**src/rtl/usart_pkg.sv**
```systemverilog
// rtl/usart_pkg.sv - shared USART constants and FSM state encoding
//
// Purpose: constants and the receiver FSM state type, kept in one package so
//          the transmitter can reuse them.
// Contents:
//   USART_OVS - oversample ticks per bit (16)
//   MID_TICK  - tick index of the mid-bit sample point (7)
//   DATA_W    - data bits per frame (8)
//   usart_state_e - IDLE, START, DATA, PARITY, STOP
package usart_pkg;

  localparam int         USART_OVS = 16;
  localparam logic [3:0] MID_TICK  = 4'd7;
  localparam int         DATA_W    = 8;

  typedef enum logic [2:0] {
    IDLE,
    START,
    DATA,
    PARITY,
    STOP
  } usart_state_e;

endpackage

```
**src/rtl/usart_baud_gen.sv**
```systemverilog
// rtl/usart_baud_gen.sv - free-running oversample tick divider
//
// Purpose: emits a one-cycle tick every DIV clock cycles; restart forces the
//          count back to 0 so the first tick lands DIV cycles later.
// Ports:
//   CLK     in  clock, rising edge
//   CLR     in  asynchronous active-low reset
//   restart in  resynchronise the divider to the current cycle
//   tick    out one-cycle pulse every DIV cycles
module usart_baud_gen #(
  parameter int DIV = 4
) (
  input  logic CLK,
  input  logic CLR,
  input  logic restart,
  output logic tick
);

  localparam logic [15:0] LAST = 16'(DIV - 1);

  logic [15:0] cnt_q;

  assign tick = (cnt_q == LAST);

  always_ff @(posedge CLK or negedge CLR) begin
    if (!CLR) begin
      cnt_q <= '0;
    end else if (restart || tick) begin
      cnt_q <= '0;
    end else begin
      cnt_q <= cnt_q + 16'd1;
    end
  end

endmodule

```
**src/rtl/usart_rx.sv**
```systemverilog
// rtl/usart_rx.sv - oversampling asynchronous serial receiver (8N1, or 8E1)
//
// Purpose: recovers bytes from an asynchronous serial line sampled 16 times
//          per bit, holding the last byte with status flags until read.
// Build option: define USART_RX_PARITY_EN for 8E1 frames (even parity);
//               otherwise 8N1 and parity_err is tied low.
// Ports:
//   CLK        in  sole clock, rising edge
//   CLR        in  asynchronous active-low reset
//   Rx         in  serial line, idles high, asynchronous to CLK
//   rd_en      in  consumer acknowledge; clears rx_ready and error flags
//   Data_Rx    out last received byte (LSB received first)
//   rx_ready   out a byte is held and unread
//   parity_err out held byte failed even parity
//   frame_err  out held byte had its stop bit sampled low
//   overrun    out sticky; a byte completed while rx_ready was set
module usart_rx
  import usart_pkg::*;
#(
  parameter int DIV = 4,
  parameter int OVS = 16
) (
  input  logic              CLK,
  input  logic              CLR,
  input  logic              Rx,
  input  logic              rd_en,
  output logic [DATA_W-1:0] Data_Rx,
  output logic              rx_ready,
  output logic              parity_err,
  output logic              frame_err,
  output logic              overrun
);

  // The oversample ratio is fixed; any other value falls back to the
  // package constant so the tick counter stays 4 bits wide.
  localparam logic [3:0] LAST_TICK =
    4'(((OVS == USART_OVS) ? OVS : USART_OVS) - 1);

  usart_state_e state_q, state_d;
  logic [3:0]   tick_cnt_q, tick_cnt_d;
  logic [2:0]   bit_idx_q, bit_idx_d;
  logic [DATA_W-1:0] shift_q;

  logic rx_meta, rxs, rxs_q;
  logic fall;
  logic tick;
  logic restart;
  logic shift_en;
  logic done;
  logic ack;
`ifdef USART_RX_PARITY_EN
  logic par_en;
  logic par_bit_q;
`endif

  // Two-flop synchronizer plus one delayed copy for falling-edge detection.
  // All flops reset to the idle line level so a reset never looks like an edge
  // while the line is high.
  always_ff @(posedge CLK or negedge CLR) begin
    if (!CLR) begin
      rx_meta <= 1'b1;
      rxs     <= 1'b1;
      rxs_q   <= 1'b1;
    end else begin
      rx_meta <= Rx;
      rxs     <= rx_meta;
      rxs_q   <= rxs;
    end
  end

  assign fall = rxs_q & ~rxs;

  usart_baud_gen #(
    .DIV(DIV)
  ) u_baud (
    .CLK    (CLK),
    .CLR    (CLR),
    .restart(restart),
    .tick   (tick)
  );

  always_ff @(posedge CLK or negedge CLR) begin
    if (!CLR) begin
      state_q    <= IDLE;
      tick_cnt_q <= '0;
      bit_idx_q  <= '0;
    end else begin
      state_q    <= state_d;
      tick_cnt_q <= tick_cnt_d;
      bit_idx_q  <= bit_idx_d;
    end
  end

  always_comb begin
    state_d    = state_q;
    tick_cnt_d = tick_cnt_q;
    bit_idx_d  = bit_idx_q;
    restart    = 1'b0;
    shift_en   = 1'b0;
    done       = 1'b0;
`ifdef USART_RX_PARITY_EN
    par_en     = 1'b0;
`endif
    case (state_q)
      IDLE: begin
        if (fall) begin
          state_d    = START;
          tick_cnt_d = '0;
          restart    = 1'b1;
        end
      end
      START: begin
        // Half a bit after the edge the line must still be low; otherwise
        // the edge was a glitch and is dropped silently.
        if (tick) begin
          if (tick_cnt_q == MID_TICK) begin
            tick_cnt_d = '0;
            bit_idx_d  = '0;
            state_d    = rxs ? IDLE : DATA;
          end else begin
            tick_cnt_d = tick_cnt_q + 4'd1;
          end
        end
      end
      DATA: begin
        if (tick) begin
          if (tick_cnt_q == LAST_TICK) begin
            tick_cnt_d = '0;
            shift_en   = 1'b1;
            if (bit_idx_q == 3'd7) begin
`ifdef USART_RX_PARITY_EN
              state_d = PARITY;
`else
              state_d = STOP;
`endif
            end else begin
              bit_idx_d = bit_idx_q + 3'd1;
            end
          end else begin
            tick_cnt_d = tick_cnt_q + 4'd1;
          end
        end
      end
`ifdef USART_RX_PARITY_EN
      PARITY: begin
        if (tick) begin
          if (tick_cnt_q == LAST_TICK) begin
            tick_cnt_d = '0;
            par_en     = 1'b1;
            state_d    = STOP;
          end else begin
            tick_cnt_d = tick_cnt_q + 4'd1;
          end
        end
      end
`else
      PARITY: begin
        state_d = IDLE;
      end
`endif
      STOP: begin
        // Leave at mid stop bit so a start edge at the end of the stop bit
        // (zero idle time) is still caught from IDLE.
        if (tick) begin
          if (tick_cnt_q == LAST_TICK) begin
            tick_cnt_d = '0;
            done       = 1'b1;
            state_d    = IDLE;
          end else begin
            tick_cnt_d = tick_cnt_q + 4'd1;
          end
        end
      end
      default: begin
        state_d = IDLE;
      end
    endcase
  end

  // LSB arrives first, so bits enter at the top and move down.
  always_ff @(posedge CLK or negedge CLR) begin
    if (!CLR) begin
      shift_q <= '0;
    end else if (shift_en) begin
      shift_q <= {rxs, shift_q[DATA_W-1:1]};
    end
  end

  assign ack = rd_en & rx_ready;

  // A completing byte takes priority over a same-cycle acknowledge: the new
  // byte is delivered and the acknowledge only suppresses the overrun.
  always_ff @(posedge CLK or negedge CLR) begin
    if (!CLR) begin
      Data_Rx   <= '0;
      rx_ready  <= 1'b0;
      frame_err <= 1'b0;
      overrun   <= 1'b0;
    end else if (done) begin
      Data_Rx   <= shift_q;
      rx_ready  <= 1'b1;
      frame_err <= ~rxs;
      overrun   <= rx_ready ? ~rd_en : overrun;
    end else if (ack) begin
      rx_ready  <= 1'b0;
      frame_err <= 1'b0;
      overrun   <= 1'b0;
    end
  end

`ifdef USART_RX_PARITY_EN
  always_ff @(posedge CLK or negedge CLR) begin
    if (!CLR) begin
      par_bit_q  <= 1'b0;
      parity_err <= 1'b0;
    end else begin
      if (par_en) begin
        par_bit_q <= rxs;
      end
      if (done) begin
        parity_err <= ^{shift_q, par_bit_q};
      end else if (ack) begin
        parity_err <= 1'b0;
      end
    end
  end
`else
  assign parity_err = 1'b0;
`endif

endmodule

```
**config.mk**
```make
export PLATFORM = ihp-sg13g2
export DESIGN_NAME = usart_rx
export DESIGN_NICKNAME = d
export VERILOG_FILES = /design/src/rtl/usart_pkg.sv /design/src/rtl/usart_baud_gen.sv /design/src/rtl/usart_rx.sv
export SDC_FILE = /design/constraint.sdc
export NUM_CORES = 1
export LEC_CHECK = 0
export ABC_CLOCK_PERIOD_IN_PS = 1770
export BUFFER_PORTS_ARGS = -buffer_cell sg13g2_buf_2
export CORE_AREA = 17 17 148 138
export DETAILED_ROUTE_END_ITERATION = 12
export DIE_AREA = 0 0 165 155
export GPL_TIMING_DRIVEN = 1
export PLACE_DENSITY = 0.43
export SLEW_MARGIN = 20
export SYNTH_ARGS = -nofsm -noshare
export SYNTH_HDL_FRONTEND = slang
export SYNTH_HIERARCHICAL = 1
export SYNTH_SLANG_ARGS = --single-unit
```
**constraint.sdc**
```tcl
create_clock -name CLK -period 1.77 [get_ports CLK]
set_input_delay 0 -clock CLK [delete_from_list [all_inputs] [get_ports CLK]]
set_output_delay 0 -clock CLK [all_outputs]
set_load 0.01 [all_outputs]
```
**ihp-sg13g2_excerpts/config.mk**
```make
# Some lines of ihp-sg13g2/config.mk
# A value set with ?= is a default, which the design's own settings replace.
export DONT_USE_CELLS += \
sg13g2_lgcp_1 \
sg13g2_sighold \
sg13g2_slgcp_1 \
sg13g2_dfrbp_2
export IO_PLACER_V ?= Metal2
export IO_PLACER_H ?= Metal3
export CORE_MARGIN ?= 17.5
export PLACE_DENSITY ?= 0.65
export MIN_ROUTING_LAYER    ?= Metal2
export MAX_ROUTING_LAYER    ?= Metal5
```
**ihp-sg13g2_excerpts/tech.lef**
```lef
# Some lines of ihp-sg13g2/lef/sg13g2_tech.lef
LAYER Metal2
  TYPE ROUTING ;
  DIRECTION VERTICAL ;
  PITCH 0.48 ;
  WIDTH 0.20 ;
END Metal2
LAYER Metal3
  TYPE ROUTING ;
  DIRECTION HORIZONTAL ;
  PITCH 0.42 ;
  WIDTH 0.20 ;
END Metal3
LAYER Metal4
  TYPE ROUTING ;
  DIRECTION VERTICAL ;
  PITCH 0.48 ;
  WIDTH 0.20 ;
END Metal4
LAYER Metal5
  TYPE ROUTING ;
  DIRECTION HORIZONTAL ;
  PITCH 0.42 ;
  WIDTH 0.20 ;
END Metal5
# Some lines of ihp-sg13g2/lef/sg13g2_stdcell.lef
SITE CoreSite
  CLASS CORE ;
  SIZE 0.48 BY 3.78 ;
END CoreSite
```
**ihp-sg13g2_excerpts/setRC.tcl**
```tcl
# Some lines of ihp-sg13g2/setRC.tcl
# kohm/um and pF/um, for estimates until the routed wires are extracted.
set_layer_rc -layer Metal2 -resistance 2.53519E-03 -capacitance 1.69121E-04
set_layer_rc -layer Metal3 -resistance 1.54329E-03 -capacitance 1.82832E-04
set_layer_rc -layer Metal4 -resistance 6.31424E-04 -capacitance 1.66454E-04
set_layer_rc -layer Metal5 -resistance 6.84051E-04 -capacitance 8.57431E-05
set_wire_rc -signal -resistance 2.07259E-03 -capacitance 1.73072E-04
set_wire_rc -clock -resistance 2.48603E-03 -capacitance 1.44812E-04
```
**ihp-sg13g2_excerpts/cells.lib**
```liberty
/* An excerpt, not the whole library; the values are those that the flow read. Cells: for some kinds
   of gate, the type with the most total area after synthesis (run 1). It also covers part of the
   worst setup path after synthesis (run 1). Some of that path's arcs have their delay table, in
   full. Everything else is left out. */
/* ihp-sg13g2/lib/sg13g2_stdcell_typ_1p20V_25C.lib */
library (sg13g2_stdcell_typ_1p20V_25C) {
  delay_model : table_lookup;
  capacitive_load_unit (1,pf);
  leakage_power_unit : "1pW";
  time_unit : "1ns";
  voltage_unit : "1V";
  nom_temperature : 25;
  nom_voltage : 1.2;
  operating_conditions (sg13g2_stdcell_typ_1p20V_25C) {
    process : 1;
    temperature : 25;
    voltage : 1.2;
  }
  lu_table_template (TIMING_DELAY_7x7ds1) {
    variable_1 : input_net_transition;
    variable_2 : total_output_net_capacitance;
  }
  cell (sg13g2_dfrbpq_1) {
    area : 48.9888;
    cell_leakage_power : 510.516;
    pin (Q) {
      direction : "output";
      function : "IQ";
      timing () {
        related_pin : "CLK";
        timing_sense : non_unate;
        timing_type : rising_edge;
        cell_fall (TIMING_DELAY_7x7ds1) {
          index_1 ("0.0186, 0.0966, 0.174, 0.3294, 0.6408, 1.263, 2.5074");
          index_2 ("0.001, 0.0234, 0.039, 0.0648, 0.108, 0.18, 0.3");
          values ( \
            "0.154285, 0.209118, 0.243731, 0.300859, 0.396453, 0.555453, 0.820278", \
            "0.191894, 0.246853, 0.281603, 0.338701, 0.434144, 0.593605, 0.857955", \
            "0.217177, 0.272107, 0.306819, 0.363899, 0.459339, 0.618299, 0.883161", \
            "0.253708, 0.308658, 0.343414, 0.400468, 0.495945, 0.654813, 0.919667", \
            "0.304544, 0.359502, 0.394272, 0.451322, 0.546755, 0.705678, 0.97054", \
            "0.373717, 0.428682, 0.463415, 0.520528, 0.615938, 0.774976, 1.03977", \
            "0.460282, 0.51517, 0.549932, 0.607023, 0.702482, 0.861511, 1.12629" \
          );
        }
      }
    }
    pin (CLK) {
      direction : "input";
      capacitance : 0.00276968;
      rise_capacitance : 0.00296935;
      fall_capacitance : 0.00253673;
    }
    pin (D) {
      direction : "input";
      capacitance : 0.00141962;
      rise_capacitance : 0.00140953;
      fall_capacitance : 0.00142972;
    }
    pin (RESET_B) {
      direction : "input";
      capacitance : 0.00508666;
      rise_capacitance : 0.00509659;
      fall_capacitance : 0.00507838;
    }
    ff (IQ,IQN) {
      clear : "RESET_B'";
      clocked_on : "CLK";
      next_state : "D";
    }
  }
  cell (sg13g2_mux2_1) {
    area : 18.144;
    cell_leakage_power : 246.339;
    pin (X) {
      direction : "output";
      function : "(!S*A0)+(S*A1)";
    }
    pin (A0) {
      direction : "input";
      capacitance : 0.00278055;
      rise_capacitance : 0.00282301;
      fall_capacitance : 0.00273808;
    }
    pin (A1) {
      direction : "input";
      capacitance : 0.00288461;
      rise_capacitance : 0.0029269;
      fall_capacitance : 0.00284232;
    }
    pin (S) {
      direction : "input";
      capacitance : 0.00505031;
      rise_capacitance : 0.00509659;
      fall_capacitance : 0.00500403;
    }
  }
  cell (sg13g2_nand2_1) {
    area : 7.2576;
    cell_leakage_power : 81.2456;
    pin (Y) {
      direction : "output";
      function : "!(A*B)";
    }
    pin (A) {
      direction : "input";
      capacitance : 0.00288593;
      rise_capacitance : 0.00292764;
      fall_capacitance : 0.00284422;
    }
    pin (B) {
      direction : "input";
      capacitance : 0.00297812;
      rise_capacitance : 0.00309603;
      fall_capacitance : 0.0028602;
    }
  }
  cell (sg13g2_nand4_1) {
    area : 10.8864;
    pin (Y) {
      direction : "output";
      function : "!(A*B*C*D)";
      timing () {
        related_pin : "D";
        timing_sense : negative_unate;
        timing_type : combinational;
        cell_fall (TIMING_DELAY_7x7ds1) {
          index_1 ("0.0186, 0.0966, 0.174, 0.3294, 0.6408, 1.263, 2.5074");
          index_2 ("0.001, 0.0234, 0.039, 0.0648, 0.108, 0.18, 0.3");
          values ( \
            "0.0829563, 0.26089, 0.383439, 0.585524, 0.924268, 1.4886, 2.429", \
            "0.108794, 0.289985, 0.412895, 0.615797, 0.954387, 1.51909, 2.45905", \
            "0.1265, 0.313436, 0.436884, 0.639755, 0.978807, 1.54337, 2.48389", \
            "0.15249, 0.354015, 0.480567, 0.684932, 1.02435, 1.58912, 2.53059", \
            "0.187634, 0.422377, 0.557601, 0.77073, 1.11463, 1.68012, 2.62139", \
            "0.228723, 0.531543, 0.685669, 0.918641, 1.28188, 1.86062, 2.80524", \
            "0.284925, 0.693449, 0.885356, 1.15815, 1.56272, 2.18255, 3.1595" \
          );
        }
      }
    }
    pin (A) {
      direction : "input";
      capacitance : 0.00287103;
      rise_capacitance : 0.00290247;
      fall_capacitance : 0.00283958;
    }
    pin (B) {
      direction : "input";
      capacitance : 0.00301034;
      rise_capacitance : 0.00310698;
      fall_capacitance : 0.00291369;
    }
    pin (C) {
      direction : "input";
      capacitance : 0.00302907;
      rise_capacitance : 0.00313842;
      fall_capacitance : 0.00291972;
    }
    pin (D) {
      direction : "input";
      capacitance : 0.00299934;
      rise_capacitance : 0.00312127;
      fall_capacitance : 0.00287742;
    }
  }
  cell (sg13g2_nor2_1) {
    area : 7.2576;
    cell_leakage_power : 82.9235;
    pin (Y) {
      direction : "output";
      function : "!(A+B)";
    }
    pin (A) {
      direction : "input";
      capacitance : 0.00304068;
      rise_capacitance : 0.00301218;
      fall_capacitance : 0.00306918;
    }
    pin (B) {
      direction : "input";
      capacitance : 0.00291906;
      rise_capacitance : 0.00299277;
      fall_capacitance : 0.00284534;
    }
  }
  cell (sg13g2_or4_1) {
    area : 14.5152;
    pin (X) {
      direction : "output";
      function : "(A+B+C+D)";
      timing () {
        related_pin : "C";
        timing_sense : positive_unate;
        timing_type : combinational;
        cell_fall (TIMING_DELAY_7x7ds1) {
          index_1 ("0.0186, 0.0966, 0.174, 0.3294, 0.6408, 1.263, 2.5074");
          index_2 ("0.001, 0.0234, 0.039, 0.0648, 0.108, 0.18, 0.3");
          values ( \
            "0.166238, 0.252877, 0.294672, 0.356589, 0.454799, 0.615515, 0.882243", \
            "0.191865, 0.279143, 0.320768, 0.382448, 0.481033, 0.642073, 0.908289", \
            "0.213231, 0.301363, 0.343039, 0.405562, 0.50387, 0.664672, 0.931329", \
            "0.247228, 0.338341, 0.380683, 0.443769, 0.542969, 0.704174, 0.971078", \
            "0.297217, 0.393971, 0.437515, 0.501449, 0.600507, 0.762731, 1.03029", \
            "0.365647, 0.474943, 0.520786, 0.586176, 0.686071, 0.84759, 1.11574", \
            "0.463388, 0.592386, 0.643482, 0.712625, 0.816076, 0.978397, 1.24595" \
          );
        }
      }
    }
    pin (A) {
      direction : "input";
      capacitance : 0.00258785;
      rise_capacitance : 0.00260102;
      fall_capacitance : 0.00257468;
    }
    pin (B) {
      direction : "input";
      capacitance : 0.00249715;
      rise_capacitance : 0.00253225;
      fall_capacitance : 0.00246206;
    }
    pin (C) {
      direction : "input";
      capacitance : 0.00246439;
      rise_capacitance : 0.00251537;
      fall_capacitance : 0.00241342;
    }
    pin (D) {
      direction : "input";
      capacitance : 0.00238229;
      rise_capacitance : 0.00248657;
      fall_capacitance : 0.00227801;
    }
  }
  cell (sg13g2_xnor2_1) {
    area : 14.5152;
    cell_leakage_power : 194.767;
    pin (Y) {
      direction : "output";
      function : "!(A^B)";
    }
    pin (A) {
      direction : "input";
      capacitance : 0.00562179;
      rise_capacitance : 0.00565498;
      fall_capacitance : 0.0055886;
    }
    pin (B) {
      direction : "input";
      capacitance : 0.00508831;
      rise_capacitance : 0.00510961;
      fall_capacitance : 0.00506701;
    }
  }
}
```
# [After elaboration in Yosys (flattened, before gate mapping)]
# Cells that the tools add are included.
[totals] input_bits=4 output_inout_bits=12 reg_bits=48
[op_classes] n_bitwise=4 n_addsub=3 n_eq_ne=18 muxes=34 n_reduce_logical=10
[op_table] op="2-to-1 mux 3 bit" n=13
[op_table] op="2-to-1 mux 4 bit" n=5
[op_table] op="adder 16 x 1 -> 16 bit (second input constant)" n=1
[op_table] op="== test 16 x 2 -> 1 bit (second input constant)" n=1
[op_table] op="2-to-1 mux 16 bit" n=1
[op_table] op="inequality test 2 bit (second input constant)" n=7
[op_table] op="one-hot mux 3 bit (4 select lines)" n=1
[op_table] op="one-hot mux 4 bit (3 select lines)" n=1
[op_table] op="2-to-1 mux 1 bit" n=11
[op_table] op="inequality test 2 x 1 -> 1 bit (second input constant)" n=4
[op_table] op="AND reduction 8 bit" n=1
[op_table] op="== test 3 bit (second input constant)" n=2
[op_table] op="one-hot mux 3 bit (2 select lines)" n=1
[op_table] op="AND reduction 6 bit" n=1
[op_table] op="adder 4 x 1 -> 4 bit (second input constant)" n=1
[op_table] op="== test 4 x 3 -> 1 bit (second input constant)" n=1
[op_table] op="== test 4 bit (second input constant)" n=1
[op_table] op="AND reduction 4 bit" n=1
[op_table] op="nonzero test 2 bit" n=2
[op_table] op="adder 3 x 1 -> 3 bit (second input constant)" n=1
[op_table] op="== test 3 x 1 -> 1 bit (second input constant)" n=1
[op_table] op="== test 3 x 2 -> 1 bit (second input constant)" n=1
[op_table] op="zero test 3 bit" n=1
[op_table] op="nonzero test 3 bit" n=1
[op_table] op="6 further kinds" n=8

# [Depth between registers and ports, before layout]
# Gate-level depths: netlist (run 1).
[logic_depth] ltp_word=6 mapped_depth=8

# [Cells and area by module]
# Netlist (run 1), hierarchy kept.
[modules_own_cells] module="usart_rx" area_per_inst_um2=2743.3 cells_each=141 instances=1
[modules_own_cells] module="usart_baud_gen" area_per_inst_um2=1478.7 cells_each=83 instances=1

# [Worst setup path after synthesis (run 1)]
# No wires, ideal clock.
[synth_timing] kind="register to register" startpoint="reg u_baud.cnt_q[6]" endpoint="reg Data_Rx[0]" t_arrival_ps=1546 path_stages_with_launch=8 setup_slack_ps=103 cell_sequence="dfrbpq_1 > or4_1 > or4_1 > nor2_1 > nand4_1 > nor4_2 > buf_8 > mux2_1"
[synth_between] elab_chain_cells=3
[synth_rtl] item="from (decl)" line_no="usart_baud_gen.sv:21" text="logic [15:0] cnt_q;"
[synth_rtl] item="from (signal assigned)" line_no="usart_baud_gen.sv:31" text="cnt_q <= cnt_q + 16'd1;"
[synth_rtl] item="== test 16 x 2 -> 1 bit" line_no="usart_baud_gen.sv:23" text="assign tick = (cnt_q == LAST);"
[synth_rtl] item="named net tick" line_no="usart_rx.sv:46" text="logic tick;"
[synth_rtl] item="2-to-1 mux 1 bit" line_no="usart_rx.sv:164" text="if (tick) begin"
[synth_rtl] item="2-to-1 mux 1 bit" line_no="usart_rx.sv:104" text="case (state_q)"
[synth_rtl] item="to (signal assigned)" line_no="usart_rx.sv:200" text="Data_Rx <= shift_q;"
[synth_rtl] item="to (decl)" line_no="usart_rx.sv:27" text="output logic [DATA_W-1:0] Data_Rx,"
# The timed path passes the listed nets, and every way through them passes these cells.
# A chain may end at the register's enable or synchronous reset.

# [Final worst setup path (run 1)]
[layout_timing] startpoint="reg u_baud.cnt_q[8]" endpoint="reg tick_cnt_q[3]"
[layout_between] elab_chain_cells=3
[layout_rtl] item="== test 16 x 2 -> 1 bit (*)" line_no="usart_baud_gen.sv:23"
[layout_rtl] item="named net tick" line_no="usart_rx.sv:46"
[layout_rtl] item="inequality test 2 x 1 -> 1 bit (no line)"
[layout_rtl] item="AND reduction 4 bit (no line) (*)"
[layout_rtl] item="to (signal assigned)" line_no="usart_rx.sv:89" text="tick_cnt_q <= tick_cnt_d;"
[layout_rtl] item="to (decl)" line_no="usart_rx.sv:40" text="logic [3:0] tick_cnt_q, tick_cnt_d;"
# Mark *: on every way through the listed nets, which the timed path passes. The rest lies on a longest branch.

# [Cells and area after synthesis (run 1), for the excerpt's cell types]
[synth_cell_usage] lib_cell="dfrbpq_1" n=48 total_area_um2=2351.5
[synth_cell_usage] lib_cell="mux2_1" n=14 total_area_um2=254.0
[synth_cell_usage] lib_cell="nor2_1" n=22 total_area_um2=159.7
[synth_cell_usage] lib_cell="xnor2_1" n=10 total_area_um2=145.2
[synth_cell_usage] lib_cell="nand2_1" n=14 total_area_um2=101.6
[synth_cell_usage] lib_cell="nand4_1" n=9 total_area_um2=98.0
[synth_cell_usage] lib_cell="or4_1" n=3 total_area_um2=43.5
[synth_cell_usage] lib_cell="types not in the excerpt (25)" n=104 total_area_um2=1068.6
[synth_cell_usage] lib_cell="all cells" n=224 total_area_um2=4222.1

# [Slew, load and delay along the worst setup path after synthesis (run 1)]
# No wires, ideal clock.
[synth_path_start] kind="register to register" launch_clock_arrival_ns=0.0000
[synth_path_arcs] lib_cell="dfrbpq_1" arc="CLK -> Q" edges="rise -> fall" input_slew_ns=0.0000 output_load_pF=0.0198 arc_delay_ns=0.1912
[synth_path_arcs] lib_cell="or4_1" arc="B -> X" edges="fall -> fall" input_slew_ns=0.0683 output_load_pF=0.0024 arc_delay_ns=0.2037
[synth_path_arcs] lib_cell="or4_1" arc="C -> X" edges="fall -> fall" input_slew_ns=0.0403 output_load_pF=0.0060 arc_delay_ns=0.1928
[synth_path_arcs] lib_cell="nor2_1" arc="B -> Y" edges="fall -> rise" input_slew_ns=0.0517 output_load_pF=0.0241 arc_delay_ns=0.1868
[synth_path_arcs] lib_cell="nand4_1" arc="D -> Y" edges="rise -> fall" input_slew_ns=0.2136 output_load_pF=0.0137 arc_delay_ns=0.2410
[synth_path_arcs] lib_cell="nor4_2" arc="C -> Y" edges="fall -> rise" input_slew_ns=0.1913 output_load_pF=0.0169 arc_delay_ns=0.2338
[synth_path_arcs] lib_cell="buf_8" arc="A -> X" edges="rise -> rise" input_slew_ns=0.2140 output_load_pF=0.0449 arc_delay_ns=0.1456
[synth_path_arcs] lib_cell="mux2_1" arc="S -> X" edges="rise -> fall" input_slew_ns=0.0438 output_load_pF=0.0014 arc_delay_ns=0.1507
[synth_path_end] t_arrival_ns=1.5456 t_required_ns=1.6482 setup_slack_ns=0.1026

==> results.toml, run 1 <==
[sta]
finalHoldViolations = 0
fin_crit_sh = 0.910
fmax_mhz = 621
rsz0062_at_grt = "false"
fin_tns_setup_ns = 0
post-route-min-period_ns = 1.61
worst_slew_pin_slew_ns = 0.337
slew-limit-headroom = 0.865
finalSetupViolations = 0
fin_skew_ns = 0.00468
drv_fanout = 0
maxSlewViolCount = 0

[drt]
ant_nets = 0
drc = 0
via_per_inst = 6.42
drtPass1Iterations = 4
via_count = 1715
drt-initial-drc-count = 49
avgRoutedWirePerCell_microns = 24.1
totalWireLength_microns = 6450

[power_and_ir_drop]
combPwrFrac = 0.151
p_sw_uw = 528
total_power_mw = 2.46
cellPowerDensity_mw_per_mm2 = 533
pwr-share-clk = 0.167
sequentialPowerShare = 0.682
swShare = 0.214
leakage_nw = 679
peakVddDrop_v = 0.00385
internal_power_mw = 1.94

[finish]
design_area_sq_mm = 0.00462
nets = 273
layout_commonest_cell = "dfrbpq_1"
antenna_cells = 0
post-route-util = 0.302
fin_cells = 267
drive_above_1_share = 0.112
final_cell_mix = "48 x dfrbpq_1, 22 x nor2_1, 22 x buf_1"
syn_to_final_growth_pct = 9.45

[grt]
grt_antenna_before_repair = 0
grt_pass1_vias = 1855
grtUsageTotal = 0.0366
grt_max_degree = 9
grt_overflow = 0
grt_pass1_wl_microns = 10600

[clocking]
ctsLongestPathBuffers = 2
clk_pin_slew_ns = 0.05
tritoncts = "done"
clkLatencyLatePin_ns = 0.23
ctsHtreeMaxLevel = 3
cts_made_buffers = 9
cts_resized = 0
cts_root_buf = "buf_4"
cts_sinks = 48

[placed_design]
portBuffers = 14
place.gp.congestion = 0.452
hpwl_microns = 4750
place_inst = 253
place_area_sq_mm = 0.00443

[synth]
synthCells = 224
syn_area_sq_mm = 0.00422
ys_ff_latch = 48
yosys-top-cells-area = "dfrbpq_1 56%, mux2_1 6.0%, nor2_1 3.8%"
yosys.area.top_type = "dfrbpq_1"
syn-mean-instance-area_sq_um = 18.8
seq_area_frac_synth = 0.557
synth.distinct_cells = 32
synth.net_count = 228
yosys_warnings = 4
synth.top_cell.area_share = 0.557

[setup_path]
reg2reg_slack_ns = 0.16
crit_path_end_kind = "flip-flop"
crit_path_start_kind = "flip-flop"
crit_type = "flip-flop to flip-flop"
cpMaxStageDelayCell = "dfrbpq_1"
critPathTopFamily = "simple AND/OR/NAND/NOR gates"
ff2ff_path_depth = 8
cp.depth = 8
cp_data_arrival_time_ns = 1.73
critPathBufInv = 1
rr_endpoint = "tick_cnt_q[3]$_DFFE_PN0P_"
r2r_start = "u_baud/cnt_q[8]$_DFF_PN0_"
worst_ep_required_time_ns = 1.89
crit_chain = "or4_1, or4_1, nor2_1, buf_1, nand2b_1, a21oi_1, a221oi_1, or4_1"
max_stage_delay_ns = 0.22
startpoint = "u_baud/cnt_q[8]$_DFF_PN0_"
crit_top_cell = "or4_1"
worst-path-max-fanout = 6
endpoint = "tick_cnt_q[3]$_DFFE_PN0P_"

[outcome]
run_status = "finished clean"

[die]
ios = 16
start_util = 0.276
coreArea_sq_mm = 0.0153
dieArea_sq_mm = 0.0256
num_tap_cells = 0
die_h_microns = 155
fp.dieW_microns = 165
fp-row-count = 31

[min_path]
hold_start = "rx_meta$_DFF_PN1_"
hold_class = "flip-flop to flip-flop"

[job]
max_cap_violations = 0
[flip-flops by register name (all words and copies together) (netlist names)]
signal	cells
rx_meta	1
bit_idx_q	3
state_q	3
rxs_q	1
Data_Rx	8
shift_q	8
overrun	1
tick_cnt_q	4
rxs	1
frame_err	1
u_baud/cnt_q	16
rx_ready	1
[through the flow]
step                      worst slack (ns)  hold slack (ns)
after global routing               0.00308            0.206
after CTS                            0.102            0.199
after global placement               0.133            0.109
final                                0.159            0.197
after floorplan                      0.103           0.0508
after detailed placement             0.123            0.109
[timing repair]
item,4_1_cts,5_1_grt
setup buffers,0,2
hold buffers,3,0
hold endpoints to repair,3,0
endpoints found under the setup margin,0,6
[cells in the mapped netlist]
cell	count
nor3_1	7
or4_1	3
nor4_1	11
nand2_1	14
tielo	1
buf_1	4
nor2_1	22
nand4_1	9
and3_1	1
buf_4	1
a22oi_1	1
or3_1	3
and4_1	2
xor2_1	6
mux2_1	14
inv_1	14
a21o_1	4
nand3b_1	1
nand3_1	10
a221oi_1	5
nor4_2	1
buf_8	2
o21ai_1	9
a21oi_1	10
or2_2	1
buf_2	2
mux2_2	1
dfrbpq_1	48
xnor2_1	10
nor2b_1	1
nand2b_1	3
and2_1	3
[worst min-delay path by stage]
stage | to | slack, ns | cells after the start
floorplan | rx_meta$_DFF_PN1_ | 0.05 | 1
global placement | rx_meta$_DFF_PN1_ | 0.11 | 2
global route | rxs$_DFF_PN1_ | 0.21 | 0
finish | rxs$_DFF_PN1_ | 0.20 | 0
detailed placement | rx_meta$_DFF_PN1_ | 0.11 | 2
CTS | rxs$_DFF_PN1_ | 0.20 | 0
[power groups by stage]
stage          clock network (mW)  logic [mW]  registers (mW)
2_1_floorplan                   0       0.285            1.68
3_3_place_gp                    0       0.371            1.70
3_5_place_dp                    0       0.366            1.70
4_1_cts                     0.429       0.372            1.68
5_1_grt                     0.471       0.422            1.69
6_report                    0.411       0.372            1.68
[final cells by class]
class	instances	area, sq um
clock buffer	9	131
fill	1036	10700
inverter	14	76.2
multi-input combinational	152	1680
sequential	48	2350
tie	1	7.26
timing repair buffer	43	377
[routing by layer]
| metal | GRT usage | share of wire | up-vias | wire length, microns |
|---|---|---|---|---|
| Metal3 | 0.0629 | 0.45 | 12 | 2870 |
| Metal4 | 0 | 0.0047 | 2 | 30 |
| Metal2 | 0.0855 | 0.55 | 782 | 3540 |
| Metal5 | 0 | 0.00078 | - | 5 |
| Metal1 | - | - | 919 | - |
[cells by family (layout without fill, tap and decap cells)]
family	count (synthesis)	after routing	synth area share
mux	15	15	0.0649
simple gates	92	92	0.205
flops	48	48	0.557
buf+inv	23	66	0.0438
compound gates	29	29	0.0726
xor+xnor	16	16	0.0550
other cells	1	1	0.00172
Power figures use the tool's default switching activity.
==> run 2: changes to the inputs <==
==> constraint.sdc (replaced) <==
create_clock -name CLK -period 1.77 [get_ports CLK]
set_input_delay 0.2655 -clock CLK [delete_from_list [all_inputs] [get_ports CLK]]
set_output_delay 0.2655 -clock CLK [all_outputs]
set_load 0.01 [all_outputs]
==> run 2 against run 1 <==
Against the previous run:
- combinational power about the same
- largest cell class unchanged
- worst setup slack improved by 0.014 ns
- sequential power is essentially flat
==> results.toml, run 2 (synthesis results as in run 1) <==
[outcome]
run_status = "finished clean"

[placed_design]
place_area_sq_mm = 0.00443
portBuffers = 14
hpwl_microns = 4740
place.gp.congestion = 0.451
place_inst = 253

[grt]
grt_max_degree = 9
grt_antenna_before_repair = 0
grtUsageTotal = 0.0379
grt_pass1_vias = 1856
grt.busiest_layer = "Metal2"
grt_pass1_wl_microns = 10900
gr-usage-metal4 = 0
grt_overflow = 0
metal2_usage = 0.0867
gr-usage-metal3 = 0.0667

[finish]
design_area_sq_mm = 0.00458
final_cell_mix = "48 x dfrbpq_1, 23 x buf_1, 22 x nor2_1"
largest_register = "u_baud/cnt_q"
fin_cells = 265
drive_above_1_share = 0.117
top_regs = "u_baud/cnt_q x16, Data_Rx x8, shift_q x8"
nets = 271
layout_commonest_cell = "dfrbpq_1"
antenna_cells = 0
largest_reg_flops = 16
syn_to_final_growth_pct = 8.59

[drt]
totalWireLength_microns = 6580
drc = 0
avgRoutedWirePerCell_microns = 24.8
drt-initial-drc-count = 59
ant_nets = 0
via_count = 1728
via_per_inst = 6.52
drtPass1Iterations = 4

[power_and_ir_drop]
p_sw_uw = 528
peakVddDrop_v = 0.00459
cellPowerDensity_mw_per_mm2 = 537
internal_power_mw = 1.93
swShare = 0.214
leakage_nw = 684
combPwrFrac = 0.151
pwr-share-clk = 0.166
sequentialPowerShare = 0.683

[setup_path]
cp.depth = 7
ff2ff_path_depth = 7
cpMaxStageDelayCell = "nand4_1"
cp_data_arrival_time_ns = 1.71
max_stage_delay_ns = 0.25
crit_path_end_kind = "flip-flop"
r2r_start = "u_baud/cnt_q[8]$_DFF_PN0_"
crit_type = "flip-flop to flip-flop"
worst-path-max-fanout = 5
rr_endpoint = "shift_q[6]$_DFFE_PN0P_"
crit_chain = "or4_1, or4_1, nor2_1, and4_1, nand4_1, buf_2, mux2_1"
critPathBufInv = 1
crit_path_start_kind = "flip-flop"
worst_ep_required_time_ns = 1.88
startpoint = "u_baud/cnt_q[8]$_DFF_PN0_"
reg2reg_slack_ns = 0.17
critPathTopFamily = "simple AND/OR/NAND/NOR gates"
endpoint = "shift_q[6]$_DFFE_PN0P_"
crit_top_cell = "or4_1"

[sta]
drv_fanout = 0
fin_skew_ns = 0.00443
whs_ns = 0.138
slew-limit-headroom = 0.862
worst_slew_pin_slew_ns = 0.347
post-route-min-period_ns = 1.60
finalHoldViolations = 0
finalSetupViolations = 0
maxSlewViolCount = 0
fin_tns_setup_ns = 0
fin_crit_sh = 0.902
rsz0062_at_grt = "false"
fmax_mhz = 626

[clocking]
cts_made_buffers = 9
clk_pin_slew_ns = 0.04
tritoncts = "done"
cts_sinks = 48
clkLatencyLatePin_ns = 0.23
cts_root_buf = "buf_4"
hold_buffers = 0
ctsLongestPathBuffers = 2
ctsHtreeMaxLevel = 3

[min_path]
hold_class = "primary input to flip-flop"
hold_depth = 2

[die]
dieArea_sq_mm = 0.0256
coreArea_sq_mm = 0.0153
fp-row-count = 31
num_tap_cells = 0
fp.dieW_microns = 165
ios = 16
start_util = 0.276
die_h_microns = 155

[job]
max_cap_violations = 0
-- run 2: per-layer routing --
| layer | vias up | wire, microns |
|---|---|---|
| Metal5 | - | 0 |
| Metal3 | 16 | 3160 |
| Metal2 | 794 | 3370 |
| Metal1 | 918 | - |
| Metal4 | 0 | 52 |
-- run 2: worst register-to-register path, stage delays in order (launching register included) --
cell and delay, ns:
dfrbpq_1 0.22, or4_1 0.17, or4_1 0.21, nor2_1 0.11, and4_1 0.22, nand4_1 0.25
buf_2 0.16, mux2_1 0.14
-- run 2: worst min path at each step --
| stage | start | to | slack [ns] |
|---|---|---|---|
| 6_report | Rx | rx_meta$_DFF_PN1_ | 0.14 |
| 5_1_grt | Rx | rx_meta$_DFF_PN1_ | 0.10 |
| 4_1_cts | Rx | rx_meta$_DFF_PN1_ | 0.13 |
| 3_5_place_dp | rx_meta$_DFF_PN1_ | rxs$_DFF_PN1_ | 0.19 |
| 3_3_place_gp | rx_meta$_DFF_PN1_ | rxs$_DFF_PN1_ | 0.19 |
| 2_1_floorplan | rx_meta$_DFF_PN1_ | rxs$_DFF_PN1_ | 0.18 |
-- run 2: stage by stage --
step	util	power [mW]	worst slack, ns
2_1_floorplan	-	1.97	0.103
5_1_grt	0.300	2.59	0.0177
4_1_cts	0.298	2.48	0.0864
3_5_place_dp	0.289	2.07	0.113
6_report	0.300	2.46	0.173
3_3_place_gp	0.289	2.08	0.136
-- run 2: final cells by class --
type                            count  area, sq um
Sequential cell                    48         2350
Timing Repair Buffer               41          336
Inverter                           14         76.2
Clock buffer                        9          131
Multi-Input combinational cell    152         1680
Tie cell                            1         7.26
Fill cell                        1021        10700
-- run 2: power groups by stage --
stage	Sequential, mW	Combinational [mW]	Clock (mW)
2_1_floorplan	1.68	0.285	0
3_3_place_gp	1.71	0.371	0
3_5_place_dp	1.70	0.367	0
4_1_cts	1.68	0.367	0.429
5_1_grt	1.69	0.421	0.472
6_report	1.68	0.373	0.409
-- run 2: repair_timing --
action,in CTS,in global routing
setup endpoints to repair,0,9
hold endpoints to repair,0,0
setup buffers,0,3
gates resized for setup,0,1
==> run 3: changes to the inputs <==
CORE_AREA = 17 17 113 106   (was 17 17 148 138)
DIE_AREA = 0 0 130 123   (was 0 0 165 155)
PLACE_DENSITY = 0.73   (was 0.43)
==> run 3 against run 2 <==
Against the previous run:
- die area fell by 37%
- first-iteration DRC count rose by 73%
- power fell by 1.1%
- critical path type unchanged
- maximum frequency fell by 2.4%
- sequential cell count did not move
==> results.toml, run 3 (synthesis results as in run 1) <==
[sta]
worst_slew_pin_slew_ns = 0.298
post-route-min-period_ns = 1.64
fin_ws_ns = 0.133
maxSlewViolCount = 0
fin_tns_setup_ns = 0
slew-limit-headroom = 0.881
rsz0062_at_grt = "false"
finalHoldViolations = 0
fmax_mhz = 611
drv_fanout = 0
fin_skew_ns = 0.00338
fin_crit_sh = 0.925
finalSetupViolations = 0

[setup_path]
startpoint = "u_baud/cnt_q[5]$_DFF_PN0_"
worst-path-max-fanout = 8
crit_path_end_kind = "flip-flop"
reg2reg_slack_ns = 0.13
rr_endpoint = "shift_q[3]$_DFFE_PN0P_"
crit_type = "flip-flop to flip-flop"
cp_data_arrival_time_ns = 1.74
crit_path_start_kind = "flip-flop"
worst_ep_required_time_ns = 1.88
endpoint = "shift_q[3]$_DFFE_PN0P_"
ff2ff_path_depth = 7
r2r_start = "u_baud/cnt_q[5]$_DFF_PN0_"

[power_and_ir_drop]
pwr-share-clk = 0.162
swShare = 0.209
sequentialPowerShare = 0.691
internal_power_mw = 1.93
cellPowerDensity_mw_per_mm2 = 534
p_sw_uw = 509
leakage_nw = 252
peakVddDrop_v = 0.00267
combPwrFrac = 0.146

[grt]
gr-usage-metal4 = 0
grt_pass1_wl_microns = 9670
grt_max_degree = 9
grt_overflow = 0
gr-usage-metal3 = 0.0860
grt_antenna_before_repair = 0
grt_pass1_vias = 1702
grt.busiest_layer = "Metal2"
grtUsageTotal = 0.0513
metal2_usage = 0.124

[drt]
drtPass1Iterations = 4
drt-initial-drc-count = 102
ant_nets = 0
avgRoutedWirePerCell_microns = 22.2
totalWireLength_microns = 5830
via_count = 1717
drc = 0
via_per_inst = 6.53

[clocking]
cts_root_buf = "buf_4"
cts_made_buffers = 9
ctsHtreeMaxLevel = 3
clkLatencyLatePin_ns = 0.22
ctsLongestPathBuffers = 2
clk_pin_slew_ns = 0.04
tritoncts = "done"
cts_sinks = 48
cts_setup_buffers = 0

[die]
ios = 16
die_h_microns = 123
dieArea_sq_mm = 0.0160
num_tap_cells = 0
start_util = 0.508
fp-row-count = 23
coreArea_sq_mm = 0.00830
fp.dieW_microns = 130

[finish]
antenna_cells = 0
fillers = 459
nets = 269
drive_above_1_share = 0.106
top_regs = "u_baud/cnt_q x16, Data_Rx x8, shift_q x8"
largest_reg_flops = 16
syn_to_final_growth_pct = 8.04
final_cell_mix = "48 x dfrbpq_1, 23 x buf_1, 22 x nor2_1"
layout_commonest_cell = "dfrbpq_1"
largest_register = "u_baud/cnt_q"

[job]
max_cap_violations = 0

[placed_design]
portBuffers = 14
hpwl_microns = 4550
dp_slack_ns = 0.0710
place.gp.congestion = 0.464

[outcome]
run_status = "finished clean"

[min_path]
hold_class = "primary input to flip-flop"
run 3: worst min path at each step:
stage,from,to,slack (ns),cells after the start
5_1_grt,Rx,rx_meta$_DFF_PN1_,0.13,2
2_1_floorplan,rx_meta$_DFF_PN1_,rxs$_DFF_PN1_,0.18,0
3_3_place_gp,rx_meta$_DFF_PN1_,rxs$_DFF_PN1_,0.18,0
4_1_cts,Rx,rx_meta$_DFF_PN1_,0.15,2
3_5_place_dp,rx_meta$_DFF_PN1_,rxs$_DFF_PN1_,0.19,0
6_report,Rx,rx_meta$_DFF_PN1_,0.15,2
run 3: timing repair:
item,4_1_cts,5_1_grt
setup endpoints to repair,0,7
gates resized for setup,0,1
hold buffers,0,0
run 3: power groups by stage:
stage | sequential, mW | combinational [mW] | clock, mW
after CTS | 1.68 | 0.357 | 0.410
after detailed placement | 1.70 | 0.355 | 0
after global placement | 1.70 | 0.345 | 0
final | 1.69 | 0.357 | 0.395
after global routing | 1.70 | 0.400 | 0.448
after floorplan | 1.68 | 0.285 | 0
run 3: layout make-up:
cell class                 instances  area (sq um)  area share
timing repair buffer              39           318      0.0696
clock buffer                       9           131      0.0286
tie                                1          7.26     0.00159
inverter                          14          76.2      0.0167
sequential                        48          2350       0.516
multi-input combinational        152          1680       0.368
run 3: layer usage:
| layer | wire, microns | vias to the layer above | share of wire |
|---|---|---|---|
| Metal1 | - | 909 | - |
| Metal2 | 2900 | 777 | 0.50 |
| Metal3 | 2820 | 31 | 0.48 |
| Metal4 | 107 | 0 | 0.018 |
| Metal5 | 0 | - | 0 |
run 3: per-stage QoR:
step / std cells / hold slack (ns) / instance area, sq um / power (mW) / utilization
after floorplan: 224 / 0.184 / 4220 / 1.97 / -
after global placement: 254 / 0.185 / 4430 / 2.05 / 0.533
after detailed placement: 254 / 0.186 / 4430 / 2.06 / 0.533
after CTS: 263 / 0.145 / 4560 / 2.45 / 0.549
after global routing: 263 / 0.133 / 4560 / 2.54 / 0.549
final: 263 / 0.153 / 4560 / 2.44 / 0.549
run 3: worst max-delay path, cell delays in order, from the launching register on:
cell	delay (ns)
dfrbpq_1	0.18
or4_1	0.20
or4_1	0.20
nor2_1	0.14
and4_1	0.23
nand4_1	0.26
buf_4	0.17
mux2_1	0.14
